This run uses the ASAP7 PDK with modified .lib files. The gates' delay, capacitance and power values were changed, so the results differ from those of the original ASAP7. The other PDK files (.lef, .gds, wire RC) are unchanged.

### src/rtl/speed_stepper_pkg.sv
// Shared types and coil-pattern tables for the stepper phase sequencer.
// Phase states are encoded 0..7 so the low three bits index the pattern table directly.
package speed_stepper_pkg;

  typedef enum logic [3:0] {
    ST_PH0  = 4'd0,
    ST_PH1  = 4'd1,
    ST_PH2  = 4'd2,
    ST_PH3  = 4'd3,
    ST_PH4  = 4'd4,
    ST_PH5  = 4'd5,
    ST_PH6  = 4'd6,
    ST_PH7  = 4'd7,
    ST_IDLE = 4'd8
  } state_e;

  localparam logic [3:0] COIL_IDLE = 4'b0000;

  // Half-step sequence as {sem3,sem2,sem1,sem0}; the wave-drive patterns are its even entries.
  localparam logic [3:0] COIL_TABLE [0:7] = '{
    4'b0001, 4'b0011, 4'b0010, 4'b0110,
    4'b0100, 4'b1100, 4'b1000, 4'b1001
  };

  function automatic logic [3:0] coil_pattern(input state_e s, input logic half);
    logic [3:0] sv;
    sv = s;
    if (s == ST_IDLE) return COIL_IDLE;
    if (half) return COIL_TABLE[sv[2:0]];
    return COIL_TABLE[{sv[1:0], 1'b0}];
  endfunction

endpackage

### src/rtl/speed_stepper_fsm_step_edge_sync.sv
// Brings the asynchronous step clock into the clk domain and emits a one-cycle pulse per rising edge.
// Flops reset to all-ones so a step clock held high across reset release never produces a step.
module step_edge_sync #(
  parameter int SYNC_STAGES = 2
) (
  input  logic clk,
  input  logic rst,
  input  logic step_clk_i,
  output logic step_pulse_o
);

  logic [SYNC_STAGES-1:0] sync_q;
  logic                   delay_q;

  always_ff @(posedge clk) begin
    if (rst) begin
      sync_q  <= '1;
      delay_q <= 1'b1;
    end else begin
      sync_q  <= {sync_q[SYNC_STAGES-2:0], step_clk_i};
      delay_q <= sync_q[SYNC_STAGES-1];
    end
  end

  assign step_pulse_o = sync_q[SYNC_STAGES-1] & ~delay_q;

endmodule

### src/rtl/speed_stepper_fsm.sv
// Unipolar stepper phase sequencer: each synchronised step_clk rise moves one phase in the chosen direction.
// Coil enables are registered alongside the state so they never glitch.
module speed_stepper_fsm
  import speed_stepper_pkg::*;
#(
  parameter int HALF_STEP   = 0,
  parameter int SYNC_STAGES = 2
) (
  input  logic clk,
  input  logic rst,
  input  logic step_clk,
  input  logic direction,
  output logic sem0,
  output logic sem1,
  output logic sem2,
  output logic sem3
);

  localparam logic       HALF       = (HALF_STEP != 0);
  localparam logic [2:0] LAST_PHASE = HALF ? 3'd7 : 3'd3;

  logic       step_pulse;
  state_e     state_q, state_d;
  logic [3:0] coil_q;
  logic [3:0] coil_d;
  logic [2:0] idx;
  logic [2:0] idx_nxt;

  step_edge_sync #(
    .SYNC_STAGES (SYNC_STAGES)
  ) u_sync (
    .clk          (clk),
    .rst          (rst),
    .step_clk_i   (step_clk),
    .step_pulse_o (step_pulse)
  );

  always_comb begin
    logic [3:0] sv;
    sv      = state_q;
    idx     = sv[2:0];
    idx_nxt = idx;
    state_d = state_q;
    if (step_pulse) begin
      if (state_q == ST_IDLE) begin
        state_d = ST_PH0;
      end else begin
        if (!direction) idx_nxt = (idx == LAST_PHASE) ? 3'd0 : idx + 3'd1;
        else            idx_nxt = (idx == 3'd0) ? LAST_PHASE : idx - 3'd1;
        state_d = state_e'({1'b0, idx_nxt});
      end
    end
    coil_d = coil_pattern(state_d, HALF);
  end

  always_ff @(posedge clk) begin
    if (rst) begin
      state_q <= ST_IDLE;
      coil_q  <= COIL_IDLE;
    end else begin
      state_q <= state_d;
      coil_q  <= coil_d;
    end
  end

  assign {sem3, sem2, sem1, sem0} = coil_q;

endmodule

### config.mk
export PLATFORM = asap7
export DESIGN_NAME = speed_stepper_fsm
export DESIGN_NICKNAME = d
export VERILOG_FILES = /design/src/rtl/speed_stepper_pkg.sv /design/src/rtl/speed_stepper_fsm_step_edge_sync.sv /design/src/rtl/speed_stepper_fsm.sv
export SDC_FILE = /design/constraint.sdc
export NUM_CORES = 1
export LEC_CHECK = 0
export BC_NLDM_LIB_FILES = /design/modified/asap7sc7p5t_AO_RVT_FF_nldm_211120.lib /design/modified/asap7sc7p5t_INVBUF_RVT_FF_nldm_220122.lib /design/modified/asap7sc7p5t_OA_RVT_FF_nldm_211120.lib /design/modified/asap7sc7p5t_SIMPLE_RVT_FF_nldm_211120.lib /design/modified/asap7sc7p5t_SEQ_RVT_FF_nldm_220123.lib
export BUFFER_PORTS_ARGS = -buffer_cell BUFx2_ASAP7_75t_R
export CAP_MARGIN = 20
export CORE_AREA = 1.2 1.2 5.3 5.5
export CORNER = BC
export DETAILED_ROUTE_END_ITERATION = 10
export DIE_AREA = 0 0 6.5 6.7
export SLEW_MARGIN = 20
export SYNTH_ARGS = -nofsm -noshare
export SYNTH_HDL_FRONTEND = slang
export SYNTH_SLANG_ARGS = --single-unit
### constraint.sdc
# times in ps, capacitances in fF
create_clock -name clk -period 250 [get_ports clk]
set_input_delay 37.5 -clock clk [delete_from_list [all_inputs] [get_ports clk]]
set_output_delay 37.5 -clock clk [all_outputs]
set_load 5 [all_outputs]
### asap7_excerpts/config.mk
# From asap7/config.mk (excerpt)
# The design's config.mk overrides what is set with ?=.
export DONT_USE_CELLS          = *x1p*_ASAP7* *xp*_ASAP7*
export DONT_USE_CELLS          += SDF* ICG*
export IO_PLACER_H             ?= M4
export IO_PLACER_V             ?= M5
export PLACE_DENSITY ?= 0.60
export MIN_ROUTING_LAYER       ?= M2
export MIN_CLK_ROUTING_LAYER   ?= M4
export MAX_ROUTING_LAYER       ?= M7
### asap7_excerpts/tech.lef
# From asap7/lef/asap7_tech_1x_201209.lef (excerpt)
LAYER M2
  TYPE ROUTING ;
  DIRECTION HORIZONTAL ;
  WIDTH 0.018 ;
  PITCH 0.045 0.036 ;
END M2
LAYER M3
  TYPE ROUTING ;
  DIRECTION VERTICAL ;
  PITCH 0.036 ;
  WIDTH 0.018 ;
END M3
LAYER M4
  TYPE ROUTING ;
  DIRECTION HORIZONTAL ;
  PITCH 0.048 ;
  WIDTH 0.024 ;
END M4
LAYER M5
  TYPE ROUTING ;
  DIRECTION VERTICAL ;
  PITCH 0.048 ;
  WIDTH 0.024 ;
END M5
LAYER M6
  TYPE ROUTING ;
  DIRECTION HORIZONTAL ;
  PITCH 0.064 ;
  WIDTH 0.032 ;
END M6
LAYER M7
  TYPE ROUTING ;
  DIRECTION VERTICAL ;
  PITCH 0.064 ;
  WIDTH 0.032 ;
  TYPE ROUTING ;
  DIRECTION VERTICAL ;
END M7
# From asap7/lef/asap7sc7p5t_28_R_1x_220121a.lef (excerpt)
SITE asap7sc7p5t
  CLASS CORE ;
  SIZE 0.054 BY 0.270 ;
END asap7sc7p5t
### asap7_excerpts/setRC.tcl
# From asap7/setRC.tcl (excerpt)
# kohm/um and fF/um, for estimates until the routed wires are extracted.
set_layer_rc -layer M2 -resistance 4.62311E-02 -capacitance 1.84542E-01
set_layer_rc -layer M3 -resistance 3.63251E-02 -capacitance 1.53955E-01
set_layer_rc -layer M4 -resistance 2.03083E-02 -capacitance 1.89434E-01
set_layer_rc -layer M5 -resistance 1.93005E-02 -capacitance 1.71593E-01
set_layer_rc -layer M6 -resistance 1.18619E-02 -capacitance 1.76146E-01
set_layer_rc -layer M7 -resistance 1.25311E-02 -capacitance 1.47030E-01
set_wire_rc -signal -resistance 3.23151E-02 -capacitance 1.73323E-01
set_wire_rc -clock -resistance 5.13971E-02 -capacitance 1.44549E-01
### asap7_excerpts/modified/cells.lib
/* modified .lib (not the original values) */
/* An excerpt, not the whole library; the values are the modified ones that the flow read. It holds,
   for a selection of cell families, the type with the most instances after synthesis (run 1). It
   also covers part of the worst setup path after synthesis (run 1). Delay tables are given for some
   arcs of that path, cut to the rows and columns near its slews and loads. Where several tables fit
   an arc's edges, the slowest sets its delay; tables that set no delay on this path are left out.
   Further tables are examples, with their first few index points only. Units and nominal
   conditions, the same in each file, are given once. Everything else is left out. */
/* /design/modified/asap7sc7p5t_AO_RVT_FF_nldm_211120.lib (modified) */
library (asap7sc7p5t_AO_RVT_FF_nldm_211120) {
  delay_model : table_lookup;
  capacitive_load_unit (1,ff);
  leakage_power_unit : "1pW";
  time_unit : "1ps";
  voltage_unit : "1V";
  nom_voltage : 0.77;
  lu_table_template (delay_template_7x7_x1) {
    variable_1 : input_net_transition;
    variable_2 : total_output_net_capacitance;
  }
  cell (AO22x2_ASAP7_75t_R) {
    area : 0.1458;
    pin (Y) {
      direction : output;
      function : "(A1 * A2) + (B1 * B2)";
      timing () {
        related_pin : "A2";
        timing_sense : positive_unate;
        timing_type : combinational;
        when : "(A1 * !B1 * B2)";
        cell_rise (delay_template_7x7_x1) {
          index_1 ("20, 40");
          index_2 ("2.88, 5.76");
          values ( \
            "29.9458, 35.6184", \
            "35.5775, 41.3449" \
          );
        }
      }
    }
    pin (A1) {
      direction : input;
      capacitance : 0.635701;
      rise_capacitance : 0.635701;
      fall_capacitance : 0.635305;
    }
    pin (A2) {
      direction : input;
      capacitance : 0.690912;
      rise_capacitance : 0.682657;
      fall_capacitance : 0.690912;
    }
    pin (B1) {
      direction : input;
      capacitance : 0.676413;
      rise_capacitance : 0.676413;
      fall_capacitance : 0.668039;
    }
    pin (B2) {
      direction : input;
      capacitance : 0.72013;
      rise_capacitance : 0.72013;
      fall_capacitance : 0.72009;
    }
  }
  cell (AOI211x1_ASAP7_75t_R) {
    area : 0.17496;
    leakage_power () {
      value : 34.0911;
    }
    pin (Y) {
      direction : output;
      function : "(!A1 * !B * !C) + (!A2 * !B * !C)";
    }
    pin (A1) {
      direction : input;
      capacitance : 1.0165;
      rise_capacitance : 1.00688;
      fall_capacitance : 1.0165;
    }
    pin (A2) {
      direction : input;
      capacitance : 1.10667;
      rise_capacitance : 1.08912;
      fall_capacitance : 1.10667;
    }
    pin (B) {
      direction : input;
      capacitance : 1.08233;
      rise_capacitance : 1.06423;
      fall_capacitance : 1.08233;
    }
    pin (C) {
      direction : input;
      capacitance : 1.17624;
      rise_capacitance : 1.17624;
      fall_capacitance : 1.17441;
    }
  }
}
/* /design/modified/asap7sc7p5t_INVBUF_RVT_FF_nldm_220122.lib (modified) */
library (asap7sc7p5t_INVBUF_RVT_FF_nldm_211120) {
  lu_table_template (delay_template_7x7_x1) {
    variable_1 : input_net_transition;
    variable_2 : total_output_net_capacitance;
  }
  power_lut_template (power_template_7x7_x1) {
    variable_1 : input_transition_time;
    variable_2 : total_output_net_capacitance;
  }
  cell (BUFx2_ASAP7_75t_R) {
    area : 0.0729;
    leakage_power () {
      value : 68.7131;
    }
    pin (Y) {
      direction : output;
      function : "A";
      timing () {
        related_pin : "A";
        timing_sense : positive_unate;
        timing_type : combinational;
        cell_rise (delay_template_7x7_x1) {
          index_1 ("5, 10, 20");
          index_2 ("1.44, 2.88, 5.76");
          values ( \
            "11.9347, 14.0856, 17.8996", \
            "13.3688, 15.5142, 19.3305", \
            "15.9102, 18.0422, 21.8489" \
          );
        }
      }
    }
    pin (A) {
      direction : input;
      capacitance : 0.54819;
      rise_capacitance : 0.54819;
      fall_capacitance : 0.547871;
    }
  }
  cell (INVx1_ASAP7_75t_R) {
    area : 0.04374;
    leakage_power () {
      value : 22.5052;
    }
    pin (Y) {
      direction : output;
      function : "!A";
      timing () {
        related_pin : "A";
        timing_sense : negative_unate;
        timing_type : combinational;
        cell_rise (delay_template_7x7_x1) {
          index_1 ("5, 10, 20");
          index_2 ("0.72, 1.44, 2.88");
          values ( \
            "7.92801, 10.9425, 16.8454", \
            "10.1841, 13.5095, 19.3858", \
            "13.377, 17.7941, 24.7544" \
          );
        }
      }
      internal_power () {
        related_pin : "A";
        rise_power (power_template_7x7_x1) {
          index_1 ("5, 10");
          index_2 ("0.72, 1.44, 2.88");
          values ( \
            "0.165481, 0.17043, 0.174491", \
            "0.15933, 0.162308, 0.165323" \
          );
        }
      }
    }
    pin (A) {
      direction : input;
      capacitance : 0.758925;
      rise_capacitance : 0.758883;
      fall_capacitance : 0.758925;
    }
  }
}
/* /design/modified/asap7sc7p5t_OA_RVT_FF_nldm_211120.lib (modified) */
library (asap7sc7p5t_OA_RVT_FF_nldm_211120) {
  lu_table_template (delay_template_7x7_x1) {
    variable_1 : input_net_transition;
    variable_2 : total_output_net_capacitance;
  }
  cell (OAI21x1_ASAP7_75t_R) {
    area : 0.11664;
    leakage_power () {
      value : 43.9558;
    }
    pin (Y) {
      direction : output;
      function : "(!A1 * !A2) + (!B)";
      timing () {
        related_pin : "A1";
        timing_sense : negative_unate;
        timing_type : combinational;
        cell_rise (delay_template_7x7_x1) {
          index_1 ("5, 10, 20");
          index_2 ("0.72, 1.44, 2.88");
          values ( \
            "6.17552, 7.72743, 10.7301", \
            "7.39491, 8.92247, 11.9343", \
            "9.42994, 11.3193, 14.5456" \
          );
        }
      }
    }
    pin (A1) {
      direction : input;
      capacitance : 1.46227;
      rise_capacitance : 1.46227;
      fall_capacitance : 1.44541;
    }
    pin (A2) {
      direction : input;
      capacitance : 1.27313;
      rise_capacitance : 1.27158;
      fall_capacitance : 1.27313;
    }
    pin (B) {
      direction : input;
      capacitance : 1.62709;
      rise_capacitance : 1.62636;
      fall_capacitance : 1.62709;
    }
  }
}
/* /design/modified/asap7sc7p5t_SIMPLE_RVT_FF_nldm_211120.lib (modified) */
library (asap7sc7p5t_SIMPLE_RVT_FF_nldm_250407) {
  lu_table_template (delay_template_7x7) {
    variable_1 : input_net_transition;
    variable_2 : total_output_net_capacitance;
  }
  power_lut_template (power_template_7x7) {
    variable_1 : input_transition_time;
    variable_2 : total_output_net_capacitance;
  }
  cell (AND3x2_ASAP7_75t_R) {
    area : 0.10206;
    pin (Y) {
      direction : output;
      function : "(A * B * C)";
      timing () {
        related_pin : "B";
        timing_sense : positive_unate;
        timing_type : combinational;
        cell_rise (delay_template_7x7) {
          index_1 ("10, 20");
          index_2 ("1.44, 2.88");
          values ( \
            "17.3835, 19.7564", \
            "19.0044, 21.3768" \
          );
        }
      }
    }
    pin (A) {
      direction : input;
      capacitance : 0.83074;
      rise_capacitance : 0.829647;
      fall_capacitance : 0.83074;
    }
    pin (B) {
      direction : input;
      capacitance : 0.777665;
      rise_capacitance : 0.777665;
      fall_capacitance : 0.763715;
    }
    pin (C) {
      direction : input;
      capacitance : 0.819808;
      rise_capacitance : 0.819808;
      fall_capacitance : 0.804769;
    }
  }
  cell (AND4x1_ASAP7_75t_R) {
    area : 0.10206;
    cell_leakage_power : 27.9905;
    leakage_power () {
      value : 27.9905;
    }
    pin (Y) {
      direction : output;
      function : "(A * B * C * D)";
    }
    pin (A) {
      direction : input;
      capacitance : 0.835139;
      rise_capacitance : 0.833613;
      fall_capacitance : 0.835139;
    }
    pin (B) {
      direction : input;
      capacitance : 0.779601;
      rise_capacitance : 0.779601;
      fall_capacitance : 0.766211;
    }
    pin (C) {
      direction : input;
      capacitance : 0.777381;
      rise_capacitance : 0.777381;
      fall_capacitance : 0.762803;
    }
    pin (D) {
      direction : input;
      capacitance : 0.800171;
      rise_capacitance : 0.800171;
      fall_capacitance : 0.784667;
    }
  }
  cell (NAND2x1_ASAP7_75t_R) {
    area : 0.08748;
    cell_leakage_power : 56.2276;
    leakage_power () {
      value : 56.2276;
    }
    pin (Y) {
      direction : output;
      function : "(!A) + (!B)";
      internal_power () {
        related_pin : "B";
        rise_power (power_template_7x7) {
          index_1 ("5, 10");
          index_2 ("0.72, 1.44");
          values ( \
            "0.253812, 0.277499", \
            "0.231492, 0.252042" \
          );
        }
      }
    }
    pin (A) {
      direction : input;
      capacitance : 1.12214;
      rise_capacitance : 1.12214;
      fall_capacitance : 1.08712;
    }
    pin (B) {
      direction : input;
      capacitance : 1.12377;
      rise_capacitance : 1.1221;
      fall_capacitance : 1.12377;
    }
  }
  cell (NAND3x1_ASAP7_75t_R) {
    area : 0.16038;
    pin (Y) {
      direction : output;
      function : "(!A) + (!B) + (!C)";
      timing () {
        related_pin : "C";
        timing_sense : negative_unate;
        timing_type : combinational;
        cell_rise (delay_template_7x7) {
          index_1 ("20, 40");
          index_2 ("0.72, 1.44, 2.88");
          values ( \
            "17.7883, 20.1402, 24.6268", \
            "23.8724, 26.8587, 32.1625" \
          );
        }
      }
    }
    pin (A) {
      direction : input;
      capacitance : 1.47751;
      rise_capacitance : 1.47292;
      fall_capacitance : 1.47751;
    }
    pin (B) {
      direction : input;
      capacitance : 1.43724;
      rise_capacitance : 1.43724;
      fall_capacitance : 1.39056;
    }
    pin (C) {
      direction : input;
      capacitance : 1.38675;
      rise_capacitance : 1.38675;
      fall_capacitance : 1.33506;
    }
  }
  cell (NOR2x1_ASAP7_75t_R) {
    area : 0.08748;
    cell_leakage_power : 28.4412;
    leakage_power () {
      value : 28.4412;
    }
    pin (Y) {
      direction : output;
      function : "(!A * !B)";
      timing () {
        related_pin : "A";
        timing_sense : negative_unate;
        timing_type : combinational;
        cell_rise (delay_template_7x7) {
          index_1 ("5, 10");
          index_2 ("0.72, 1.44");
          values ( \
            "7.2763, 9.30214", \
            "8.58328, 10.6738" \
          );
        }
      }
    }
    pin (A) {
      direction : input;
      capacitance : 1.42717;
      rise_capacitance : 1.3791;
      fall_capacitance : 1.42717;
    }
    pin (B) {
      direction : input;
      capacitance : 1.44649;
      rise_capacitance : 1.44649;
      fall_capacitance : 1.44392;
    }
  }
  cell (OR3x1_ASAP7_75t_R) {
    area : 0.08748;
    cell_leakage_power : 33.4911;
    leakage_power () {
      value : 33.4911;
    }
    pin (Y) {
      direction : output;
      function : "(A) + (B) + (C)";
      timing () {
        related_pin : "A";
        timing_sense : positive_unate;
        timing_type : combinational;
        cell_rise (delay_template_7x7) {
          index_1 ("5, 10, 20");
          index_2 ("0.72, 1.44");
          values ( \
            "9.48625, 11.4628", \
            "10.8226, 12.8016", \
            "12.6479, 14.6555" \
          );
        }
      }
    }
    pin (A) {
      direction : input;
      capacitance : 0.862877;
      rise_capacitance : 0.862877;
      fall_capacitance : 0.861256;
    }
    pin (B) {
      direction : input;
      capacitance : 0.809407;
      rise_capacitance : 0.793927;
      fall_capacitance : 0.809407;
    }
    pin (C) {
      direction : input;
      capacitance : 0.853074;
      rise_capacitance : 0.835775;
      fall_capacitance : 0.853074;
    }
  }
  cell (XNOR2x1_ASAP7_75t_R) {
    area : 0.17496;
    cell_leakage_power : 134.194;
    leakage_power () {
      value : 134.194;
    }
    pin (Y) {
      direction : output;
      function : "(A * B) + (!A * !B)";
      timing () {
        related_pin : "A";
        timing_sense : positive_unate;
        timing_type : combinational;
        when : "B";
        cell_fall (delay_template_7x7) {
          index_1 ("40, 80, 160");
          index_2 ("1.44, 2.88, 5.76");
          values ( \
            "30.118, 34.1976, 41.8676", \
            "37.2863, 41.496, 49.3514", \
            "47.1025, 51.6311, 59.6355" \
          );
        }
      }
    }
    pin (A) {
      direction : input;
      capacitance : 1.78209;
      rise_capacitance : 1.73477;
      fall_capacitance : 1.78209;
    }
    pin (B) {
      direction : input;
      capacitance : 1.80119;
      rise_capacitance : 1.78605;
      fall_capacitance : 1.80119;
    }
  }
}
/* /design/modified/asap7sc7p5t_SEQ_RVT_FF_nldm_220123.lib (modified) */
library (asap7sc7p5t_SEQ_RVT_FF_nldm_220123) {
  lu_table_template (delay_template_7x7) {
    variable_1 : input_net_transition;
    variable_2 : total_output_net_capacitance;
  }
  power_lut_template (passive_power_template_7x1) {
    variable_1 : input_transition_time;
  }
  cell (DFFHQNx1_ASAP7_75t_R) {
    area : 0.2916;
    leakage_power () {
      value : 147.684;
    }
    pin (QN) {
      direction : output;
      function : "IQN";
      timing () {
        related_pin : "CLK";
        timing_sense : non_unate;
        timing_type : rising_edge;
        cell_fall (delay_template_7x7) {
          index_1 ("5, 10, 20");
          index_2 ("1.44, 2.88, 5.76");
          values ( \
            "47.9573, 55.6978, 67.5702", \
            "50.0049, 57.7473, 69.6184", \
            "53.6444, 61.3786, 73.2535" \
          );
        }
      }
    }
    pin (CLK) {
      direction : input;
      capacitance : 0.563771;
      rise_capacitance : 0.558845;
      fall_capacitance : 0.563771;
      internal_power () {
        when : "(!D * !QN)";
        fall_power (passive_power_template_7x1) {
          index_1 ("5, 10, 20");
          values ( \
            "0.598549, 0.593718, 0.589418" \
          );
        }
      }
    }
    pin (D) {
      direction : input;
      capacitance : 0.671058;
      rise_capacitance : 0.671058;
      fall_capacitance : 0.668796;
    }
    ff (IQN,IQNN) {
      clocked_on : "CLK";
      next_state : "!D";
    }
  }
}
# results with the modified .lib
The excerpt's cells in the synthesized netlist (run 1)
{"lib_cell": "DFFHQNx1", "count": 11, "area_um2": 3.208}
{"lib_cell": "INVx1", "count": 10, "area_um2": 0.437}
{"lib_cell": "NAND2x1", "count": 3, "area_um2": 0.262}
{"lib_cell": "OR3x1", "count": 3, "area_um2": 0.262}
{"lib_cell": "OAI21x1", "count": 2, "area_um2": 0.233}
{"lib_cell": "AND4x1", "count": 2, "area_um2": 0.204}
{"lib_cell": "NOR2x1", "count": 2, "area_um2": 0.175}
{"lib_cell": "AOI211x1", "count": 1, "area_um2": 0.175}
{"lib_cell": "XNOR2x1", "count": 1, "area_um2": 0.175}
{"lib_cell": "NAND3x1", "count": 1, "area_um2": 0.160}
{"lib_cell": "AO22x2", "count": 1, "area_um2": 0.146}
{"lib_cell": "AND3x2", "count": 1, "area_um2": 0.102}
{"lib_cell": "BUFx2", "count": 1, "area_um2": 0.073}
{"lib_cell": "types not in the excerpt (8)", "count": 11, "area_um2": 1.137}
{"lib_cell": "all cells", "count": 50, "area_um2": 6.751}

Slew, load and delay along the worst setup path after synthesis (run 1)
OpenSTA, ideal clock, no wires.
{"block": "synth_path_start", "path_type": "flip-flop to flip-flop", "launch_clock_arrival_ps": 0.0}
{"lib_cell": "DFFHQNx1", "arc": "CLK to QN", "edge_in_out": "rise to fall", "input_slew_ps": 0.0, "fanout": 5, "load_fF": 5.26, "arc_delay_ps": 63.4, "t_out_ps": 63.4}
{"lib_cell": "XNOR2x1", "arc": "A to Y", "edge_in_out": "fall to fall", "input_slew_ps": 48.0, "fanout": 2, "load_fF": 1.98, "arc_delay_ps": 33.1, "t_out_ps": 96.5}
{"lib_cell": "NAND3x1", "arc": "C to Y", "edge_in_out": "fall to rise", "input_slew_ps": 24.8, "fanout": 2, "load_fF": 2.16, "arc_delay_ps": 24.1, "t_out_ps": 120.6}
{"lib_cell": "AO22x2", "arc": "A2 to Y", "edge_in_out": "rise to rise", "input_slew_ps": 28.7, "fanout": 3, "load_fF": 2.89, "arc_delay_ps": 32.4, "t_out_ps": 153.1}
{"lib_cell": "AND3x2", "arc": "B to Y", "edge_in_out": "rise to rise", "input_slew_ps": 17.3, "fanout": 1, "load_fF": 0.67, "arc_delay_ps": 17.3, "t_out_ps": 170.4}
{"block": "synth_capture", "arrival_ps": 170.4, "required_time_ps": 229.7, "path_slack_ps": 59.3}

# results with the modified .lib
==> run metrics, run 1 <==
vias in the first global route=400; synthesis-to-finish area growth=24.2%; Seq cells post-synth=11; Worst path max stage delay=a little over 70 ps; final wirelength=slightly below 90 um; Pleak=3.61 nW; compound-gate portion of the synthesized area=between 10% and 20%; GP Congestion=0.452; sequential share of power=roughly 52%; DRC violations left=0; Detail Route Antenna Nets=0; final hold violations=0; Worst-Skew Late Latency=between 20 and 30 ps; global-route wire length before repair=154 um; Iteration-0 DRC Markers=3; Slowest cell on crit path=DFFHQNx1; Worst slew margin=78.1%; Synth cell types=21; die height=6.70 um; Setup Fix Bufs, Post-CTS=0; register area share after synthesis=47.5%; Hold Buf Count CTS=0; FMAX=5280 MHz; Die Wd=6.50 um; Max-Cap Viols=0; XOR/XNOR share of the synthesized area=2.59%; Switching Fraction=27.3%; post-cts resize count=0; clock root cell=BUFx2; Clock Sinks=11; CP Capture Type=flop; DR vias/cell=between 4 and 5; Required @ worst endpoint=271 ps; Initial Utilization=41.2%; wire per inst=just under 1 um; total core area=16.4 um^2; cells along the critical path=XNOR2x1 -> NAND3x1 -> AO22x2 -> AND3x2; CTS buffer count=3; Gate power share=7.4%; router iterations before antenna repair=2; max-slew violations=0; cell-internal power=78.6 uW; Clock power frac=40.4%; post-layout net count=65; synthesized cell area=just under 7 um^2; remaining global-route overflow=0; CP Class=flop to flop; Tightest Hold Check Type=primary input to flop; Clock Path Buffers=2; Fin Setup TNS=0 ps; std cell rows=15; Syn Area/Cell=0.135 um^2; CP Data Arrival Time=210 ps; DP HPWL=74 um; synthesized-area fraction occupied by adder cells=0%; Final period util=75.8%; CTS tree=built; simple-gate share of the synthesized area=roughly a quarter; Synth Net Count=54; largest net degree at the start of global routing=7; CTS clk-pin slew, worst paths=about 15 ps; area of the die=43.6 um^2; worst slew pin tran=70.1 ps; CP max FO=5; largest family of logic cells by synthesized area=simple AND/OR/NAND/NOR gates; final std cells w/o fill=90; Max IR drop VDD=2790 uV; CTS H-tree lvls=1; Switch Pwr=29.6 uW; Placed Cells incl. Taps=86; I/O pin count=8; final setup fails=0; Max Clock Skew=1.80 ps; # diodes=0; cell area power density=between 10000 and 15000 nW/um^2; Startpoint Class=flop; # port buffers=7; Tmin final=189 ps; global-route usage over all layers=2.94%; Post-Synthesis Cells=50; RSZ-0062 raised after global routing=no; synthesis warning total=1; share of layout cells above drive strength 1=31.7%; via count=around 400; result of the run=finished, final reports clean
[cells in the mapped netlist, drive strengths merged]
library cell	instances	area [um^2]
AND2	2	0.175
OR2	1	0.0875
OAI21	2	0.233
NAND3	1	0.160
INV	12	0.554
AOI21	1	0.117
XNOR2	1	0.175
AND3	3	0.277
OR3	3	0.262
AO22	1	0.146
AOI22	1	0.146
AOI211	1	0.175
NOR2	2	0.175
OR4	1	0.102
BUF	1	0.0729
AND4	2	0.204
OA31	1	0.219
NAND2	3	0.262
DFFHQN	11	3.21
[cells by family (layout without fill, tap and decap cells)]
| family | after synthesis | count (layout) |
|---|---|---|
| buffers and inverters | 13 | 23 |
| AO/OA/AOI/OAI | 7 | 7 |
| AND/OR/NAND/NOR | 18 | 18 |
| XOR/XNOR | 1 | 1 |
| flip-flops | 11 | 11 |
[critical path, delay by kind of cell (launching register included)]
family	cells	cell delay (ps)
flip-flops	1	71
AND/OR/NAND/NOR	2	42
XOR/XNOR	1	34
AO/OA/AOI/OAI	1	34
[state kept, by name (all words and copies together), names as in the netlist]
register and flops:
coil_q 4, state_q 4, u_sync.delay_q 1, u_sync.sync_q 2
[per-stage QoR]
step	total power, mW	utilization [%]	setup WS, ps	hold slack (ps)	area, um^2
2_1_floorplan	0.0642	-	59.3	31.1	6.75
6_report	0.108	51.1	60.5	14.9	8.38
3_3_place_gp	0.0663	49.2	55.7	40.7	8.06
5_1_grt	0.112	51.1	55.2	15.8	8.38
4_1_cts	0.108	51.1	60.8	15.9	8.38
3_5_place_dp	0.0664	49.2	53.9	41.0	8.06
[area by class of cell]
type,count,area (um^2)
clock buffers,4,0.321
fillers,86,8.02
inverters,12,0.554
multi-input cells,26,2.92
flip-flops and latches,11,3.21
well taps,30,0.875
repair buffers,7,0.510
[power by group through the flow]
stage | Clock [mW] | Combinational (mW) | Sequential (mW)
after detailed placement | 0 | 0.00805 | 0.0584
after global routing | 0.0467 | 0.00843 | 0.0565
final | 0.0437 | 0.00795 | 0.0565
after CTS | 0.0439 | 0.00806 | 0.0565
after floorplan | 0 | 0.00621 | 0.0580
after global placement | 0 | 0.00798 | 0.0584
[per-layer routing]
layer  vias to the layer above  track usage [%]  wire [um]
M7                           -                0          0
M5                           0             2.26          5
M4                           6             1.65         10
M2                         203             5.04         33
M1                         179                -          -
M6                           0                0          0
M3                          15             5.64         40
[path summary, 6_finish.rpt]
kind	slack, ps	cells after the start	from	to
max	61	4	state_q[0]	coil_q[2]
min	15	2	rst	state_q[2]
min reg2reg	41	1	u_sync.sync_q[0]	u_sync.sync_q[1]
max reg2reg	61	4	state_q[0]	coil_q[2]
[placed cells by master, fill, tap and decap left out, types with 2 or more instances in the layout]
cell type | synthesis | routed
AND2x2 | 2 | 2
AND3x1 | 2 | 2
AND4x1 | 2 | 2
BUFx2 | 1 | 10
DFFHQNx1 | 11 | 11
INVx1 | 10 | 10
INVx2 | 2 | 2
NAND2x1 | 3 | 3
NOR2x1 | 2 | 2
OAI21x1 | 2 | 2
OR3x1 | 3 | 3
Note: power is estimated with default switching activity, not from simulation.
==> run 2: changes to the inputs <==
--- a/config.mk
+++ b/config.mk
@@ -5,6 +5,7 @@
 export SDC_FILE = /design/constraint.sdc
 export NUM_CORES = 1
 export LEC_CHECK = 0
+export ABC_AREA = 1
 export BC_NLDM_LIB_FILES = /design/modified/asap7sc7p5t_AO_RVT_FF_nldm_211120.lib /design/modified/asap7sc7p5t_INVBUF_RVT_FF_nldm_220122.lib /design/modified/asap7sc7p5t_OA_RVT_FF_nldm_211120.lib /design/modified/asap7sc7p5t_SIMPLE_RVT_FF_nldm_211120.lib /design/modified/asap7sc7p5t_SEQ_RVT_FF_nldm_220123.lib
 export BUFFER_PORTS_ARGS = -buffer_cell BUFx2_ASAP7_75t_R
 export CAP_MARGIN = 20
@@ -12,6 +13,7 @@
 export CORNER = BC
 export DETAILED_ROUTE_END_ITERATION = 10
 export DIE_AREA = 0 0 6.5 6.7
+export PLACE_DENSITY = 0.72
 export SLEW_MARGIN = 20
 export SYNTH_ARGS = -nofsm -noshare
 export SYNTH_HDL_FRONTEND = slang
==> constraint.sdc (replaced) <==
# times in ps, capacitances in fF
create_clock -name clk -period 155 [get_ports clk]
set_input_delay 23.25 -clock clk [delete_from_list [all_inputs] [get_ports clk]]
set_output_delay 23.25 -clock clk [all_outputs]
set_load 5 [all_outputs]
# results with the modified .lib
==> run metrics, run 2 <==
result of the run=finished with violations; failing checks=negative setup slack; WHS=2.04 ps (-12.9 ps); Required @ worst endpoint=174 ps (-97 ps); Pleak=5.22 nW (+44%); area of the die=43.6 um^2 (unchanged); crit path buf inv count=2 (+2); largest net degree at the start of global routing=8 (+1); DP HPWL=79.5 um (+7.4%); Detail Route Antenna Nets=0 (unchanged); Post-synth top cells=DFFHQNx1 (11), INVx1 (7), NAND2x1 (6), AND2x2 (5); CP max FO=4 (-1); router iterations before antenna repair=4 (+2); # fillers=88 (+2.3%); Max Clock Skew=1.57 ps (-0.231 ps); commonest non-fill, non-tap cell in the layout=DFFHQNx1; final wirelength=105 um (+18%); Crit path top cell by count=AND2x4; Worst slew margin=77.4% (-0.65 points); commonest non-fill, non-tap cells in the layout=DFFHQNx1 (11), BUFx2 (10), BUFx3 (8); final hold violations=0 (unchanged); synthesis-to-finish area growth=30.4%; FMAX=6310 MHz (+20%); final core occ=61.8% (+11 points); Tmin final=158 ps (-31.0 ps); synthesis warning total=1 (unchanged); final std cells w/o fill=106 (+18%); worst setup path end=coil_q[3]; worst slew pin tran=72.2 ps (+2.07 ps); # port buffers=7 (unchanged); Max IR drop VDD=5340 uV (+91%); CTS clk-pin slew, worst paths=15 ps (about the same); die height=6.70 um (unchanged); Worst-Skew Late Latency=27 ps (about the same); CP Capture Type=flop; register area share after synthesis=41.3% (-6.2 points); area share of the largest cell type after synthesis=41.3% (-6.2 points); DRC violations left=0 (unchanged); RR Startpoint=u_sync.sync_q[1]; std cell rows=15 (unchanged); Synth area leader=DFFHQNx1; max-slew violations=0 (unchanged); Largest regs=coil_q: 4 flops, state_q: 4 flops, u_sync.sync_q: 2 flops; commonest register cell after synthesis=DFFHQNx1; global-route usage over all layers=3.62% (+0.68 points); DP Area=9.45 um^2 (+17%); Synth cell types=21 (unchanged); # diodes=0 (unchanged); share of layout cells above drive strength 1=57.9% (+26 points); Max-Cap Viols=0 (unchanged); DR vias/cell=4.46 (-0.35%); global-route wire length before repair=194 um (+26%); Syn Area/Cell=0.134 um^2 (-0.77%); CTS buffer count=3 (unchanged); post-route cell area=10.1 um^2 (+21%); vias in the first global route=487 (+22%); clock root cell=BUFx2; CTS H-tree lvls=1 (unchanged); Hold Buf Count CTS=0 (unchanged); RSZ-0062 raised after global routing=yes; Startpoint Class=flop; FF-to-FF path depth=7 (+3); cell with the most instances after synthesis=DFFHQNx1; Placed Cells incl. Taps=99 (+15%); cell area power density=17400 nW/um^2 (+35%); Tightest Hold Check Type=primary input to flop; CP Data Arrival Time=177 ps (-33 ps); Iteration-0 DRC Markers=17 (+14); crit-path leading delay family=simple AND/OR/NAND/NOR gates; top cells by area, synth=DFFHQNx1 (41%), NAND2x1 (6.8%), AND2x2 (5.6%); Critical R2R Capture=coil_q[3]; critical path startpoint=u_sync.sync_q[1]; Die Wd=6.50 um (unchanged); asr flop ratio synth=0% (unchanged); total core area=16.4 um^2 (unchanged); Fin Setup TNS=-8.03 ps (-8.03 ps); Worst path max stage delay=49 ps (-22 ps); flop-to-flop setup slack=-3 ps (-64 ps); final setup fails=4 (+4); via count=473 (+17%); cells along the critical path=BUFx3 -> INVx4 -> NAND2x2 -> OR2x2 -> AND3x4 -> AND2x4 -> AND2x4; Initial Utilization=47.4% (+6.2 points); CTS tree=built; Clock Sinks=11 (unchanged); Final period util=102% (+26 points); Post-Synthesis Cells=58 (+16%); final worst slack=-3.44 ps (-64.0 ps); Synth Net Count=62 (+15%); wire per inst=0.991 um (+0.17%); post-layout net count=81 (+25%); Clock Path Buffers=2 (unchanged); Slowest cell on crit path=DFFHQNx1; CP Class=flop to flop; I/O pin count=8 (unchanged); remaining global-route overflow=0 (unchanged); GP Congestion=0.459 (+1.7%); synthesized cell area=7.77 um^2 (+15%); WP depth=7 (+3); Seq cells post-synth=11 (unchanged)
run 2: area by class of cell:
cell class | instances | area (um^2) | share of cell area, %
Tap cell | 30 | 0.875 | 8.63
Multi-Input combinational cell | 36 | 3.92 | 38.7
Sequential cell | 11 | 3.21 | 31.7
Inverter | 9 | 0.452 | 4.46
Timing Repair Buffer | 16 | 1.36 | 13.4
Clock buffer | 4 | 0.321 | 3.17
run 2: cell families after synthesis:
family,Yosys count,synth area share [%]
and+or+nand+nor,28,38.1
AOI/OAI and AO/OA,8,11.1
DFF,11,41.3
buffers and inverters,11,9.57
run 2: timing repair:
item	4_1_cts	5_1_grt
pin swaps	2	3
setup buffers	1	2
cloned	0	0
endpoints found under the hold margin	0	0
setup endpoints to repair	5	6
resized for setup	1	0
run 2: how the worst min path moves through the flow:
stage | startpoint | slack (ps) | depth (start not counted) | to
floorplan | rst | 17 | 1 | state_q[2]
global placement | rst | 34 | 2 | state_q[2]
detailed placement | rst | 34 | 2 | state_q[2]
CTS | rst | 2 | 2 | state_q[2]
global route | rst | 1 | 2 | state_q[2]
finish | rst | 2 | 2 | state_q[2]
run 2: metrics by stage:
step | setup WS [ps] | power [mW]
4_1_cts | -10.6 | 0.177
2_1_floorplan | -14.3 | 0.104
5_1_grt | -7.58 | 0.183
6_report | -3.44 | 0.177
3_3_place_gp | -15.4 | 0.108
3_5_place_dp | -15.8 | 0.108
run 2: power breakdown:
part	internal [mW]	total (mW)	switching [mW]	leakage, nW
registers	0.0892	0.0903	0.00104	1.65
logic	0.00681	0.0164	0.00956	3.41
clock network	0.0326	0.0699	0.0373	0.163
total	0.129	0.177	0.0479	5.22
run 2: per-layer routing:
layer / up-vias / wire, um / global-route usage, %
M4: 9 / 8 / 2.04
M6: 0 / 0 / 0
M3: 15 / 50 / 7.16
M1: 216 / - / -
M5: 0 / 5 / 1.85
M7: - / 0 / 0
M2: 233 / 40 / 6.76
==> run 3: changes to the inputs <==
--- a/config.mk
+++ b/config.mk
@@ -13,6 +13,7 @@
 export CORNER = BC
 export DETAILED_ROUTE_END_ITERATION = 10
 export DIE_AREA = 0 0 6.5 6.7
+export HOLD_SLACK_MARGIN = 6.0
 export PLACE_DENSITY = 0.72
 export SLEW_MARGIN = 20
 export SYNTH_ARGS = -nofsm -noshare
# results with the modified .lib
==> run metrics, run 3 (synthesis gave the netlist of run 2 again) <==
result of the run=finished with violations; failing checks=negative setup slack; synthesis-to-finish area growth=32.3%; final setup fails=4 (unchanged); Die Wd=6.50 um (unchanged); DR vias/cell=4.45 (-0.19%); Largest regs=coil_q: 4 flops, state_q: 4 flops, u_sync.sync_q: 2 flops; DP HPWL=79.5 um (unchanged); wire per inst=0.972 um (-1.9%); Initial Utilization=47.4% (unchanged); share of layout cells above drive strength 1=59.0% (+1.1 points); I/O pin count=8 (unchanged); Worst-Skew Late Latency=27 ps (about the same); M2 wire length=39 um (-2.5%); Required @ worst endpoint=174 ps (about the same); M4 WL=8 um (unchanged); Clock power frac=39.3% (-0.3 points); Switch Pwr=47.9 uW (about the same); CTS buffer count=3 (unchanged); # port buffers=7 (unchanged); Worst slew margin=77.5% (+0.084 points); Clock Path Buffers=2 (unchanged); Detail Route Antenna Nets=0 (unchanged); # diodes=0 (unchanged); router iterations before antenna repair=4 (unchanged); final worst slack=-3.16 ps (+0.277 ps); final wirelength=105 um (unchanged); CTS tree=built; DRC violations left=0 (unchanged); Tightest Hold Check Type=primary input to flop; Final period util=102% (-0.18 points); clock root cell=BUFx2; cell-internal power=129 uW (+0.52%); CP Class=flop to flop; GP Congestion=0.459 (unchanged); crit path buf inv count=2 (unchanged); final hold violations=0 (unchanged); cells along the critical path=BUFx3 -> INVx4 -> NAND2x2 -> OR2x2 -> AND3x4 -> AND2x4 -> AND2x4; max-slew violations=0 (unchanged); Iteration-0 DRC Markers=15 (-2); M3 WL post-DR=51 um (+2.0%); die height=6.70 um (unchanged); post-layout net count=83 (+2.5%); Tmin final=158 ps (-0.277 ps); CP Capture Type=flop; Clock Sinks=11 (unchanged); Max IR drop VDD=5350 uV (+0.14%); global-route wire length before repair=197 um (+1.5%); total power=177 uW (+0.36%); CTS H-tree lvls=1 (unchanged); Startpoint Class=flop; Worst path max stage delay=49 ps (about the same); sequential share of power=51.0% (about the same); via count=481 (+1.7%); Switching Fraction=27.0% (-0.11 points); Crit path top cell by count=AND2x4; vias in the first global route=498 (+2.3%); std cell rows=15 (unchanged); largest net degree at the start of global routing=8 (unchanged); crit-path leading delay family=simple AND/OR/NAND/NOR gates; total core area=16.4 um^2 (unchanged); commonest non-fill, non-tap cells in the layout=BUFx2 (12), DFFHQNx1 (11), BUFx3 (8); Slowest cell on crit path=DFFHQNx1; Max Clock Skew=1.49 ps (-0.0708 ps); CP Data Arrival Time=177 ps (about the same); Max-Cap Viols=0 (unchanged); Gate power share=9.7% (+0.4 points); commonest non-fill, non-tap cell in the layout=BUFx2; WHS=12.1 ps (+10.0 ps); remaining global-route overflow=0 (unchanged); area of the die=43.6 um^2 (unchanged); FMAX=6320 MHz (+0.17%); global-route usage over all layers=3.66% (+0.034 points); Pleak=5.29 nW (+1.3%); CTS clk-pin slew, worst paths=15 ps (about the same); RSZ-0062 raised after global routing=yes; CP max FO=4 (unchanged); worst slew pin tran=71.9 ps (-0.270 ps); cell area power density=17200 nW/um^2 (-1.1%)
[run 3: final timing paths]
| check | startpoint | endpoint | slack (ps) | depth (start not counted) |
|---|---|---|---|---|
| worst min-delay path | rst | state_q[2] | 12 | 3 |
| worst max register to register | u_sync.sync_q[1] | coil_q[3] | -3 | 7 |
| worst min register to register | u_sync.sync_q[0] | u_sync.sync_q[1] | 40 | 1 |
| worst max-delay path | u_sync.sync_q[1] | coil_q[3] | -3 | 7 |
[run 3: worst min-delay path, delay by kind of cell]
family / cells / cell delay, ps
buffers and inverters: 2 / 23
and+or+nand+nor: 1 / 9
[run 3: what timing repair did]
action,CTS,global route
setup buffers,1,2
resized for setup,1,0
endpoints found under the setup margin,5,6
gates cloned,0,0
pin swaps,2,3
endpoints found under the hold margin,2,0
hold buffers,2,0
[run 3: stage by stage]
stage          cell area [um^2]  setup TNS [ps]  setup slack, ps  util [%]  std cells
2_1_floorplan              7.77           -65.3            -14.3         -         58
3_3_place_gp               9.45           -69.4            -15.4      57.6         99
3_5_place_dp               9.45           -74.6            -15.8      57.6         99
4_1_cts                    10.1           -42.4            -10.6      61.6        106
5_1_grt                    10.3           -26.4            -7.20      62.7        108
6_report                   10.3           -6.83            -3.16      62.7        108
[run 3: layer usage]
layer / vias to the layer above / global-route usage (%) / share of wire [%]
M7: - / 0 / 0
M6: 0 / 0 / 0
M5: 0 / 1.85 / 4.8
M4: 9 / 2.13 / 7.6
M3: 15 / 7.32 / 49
M2: 237 / 6.67 / 37
M1: 220 / - / -
[run 3: power groups by stage]
stage	Combinational, mW	Sequential [mW]	Clock [mW]
3_5_place_dp	0.0146	0.0937	0
5_1_grt	0.0182	0.0902	0.0754
2_1_floorplan	0.0101	0.0937	0
4_1_cts	0.0159	0.0907	0.0709
3_3_place_gp	0.0146	0.0937	0
6_report	0.0172	0.0903	0.0697
[run 3: final cells by class]
class	count	area (um^2)
multi-input combinational	36	3.92
clock buffer	4	0.321
timing repair buffer	18	1.50
tap	30	0.875
inverter	9	0.452
sequential	11	3.21
fill	84	6.12
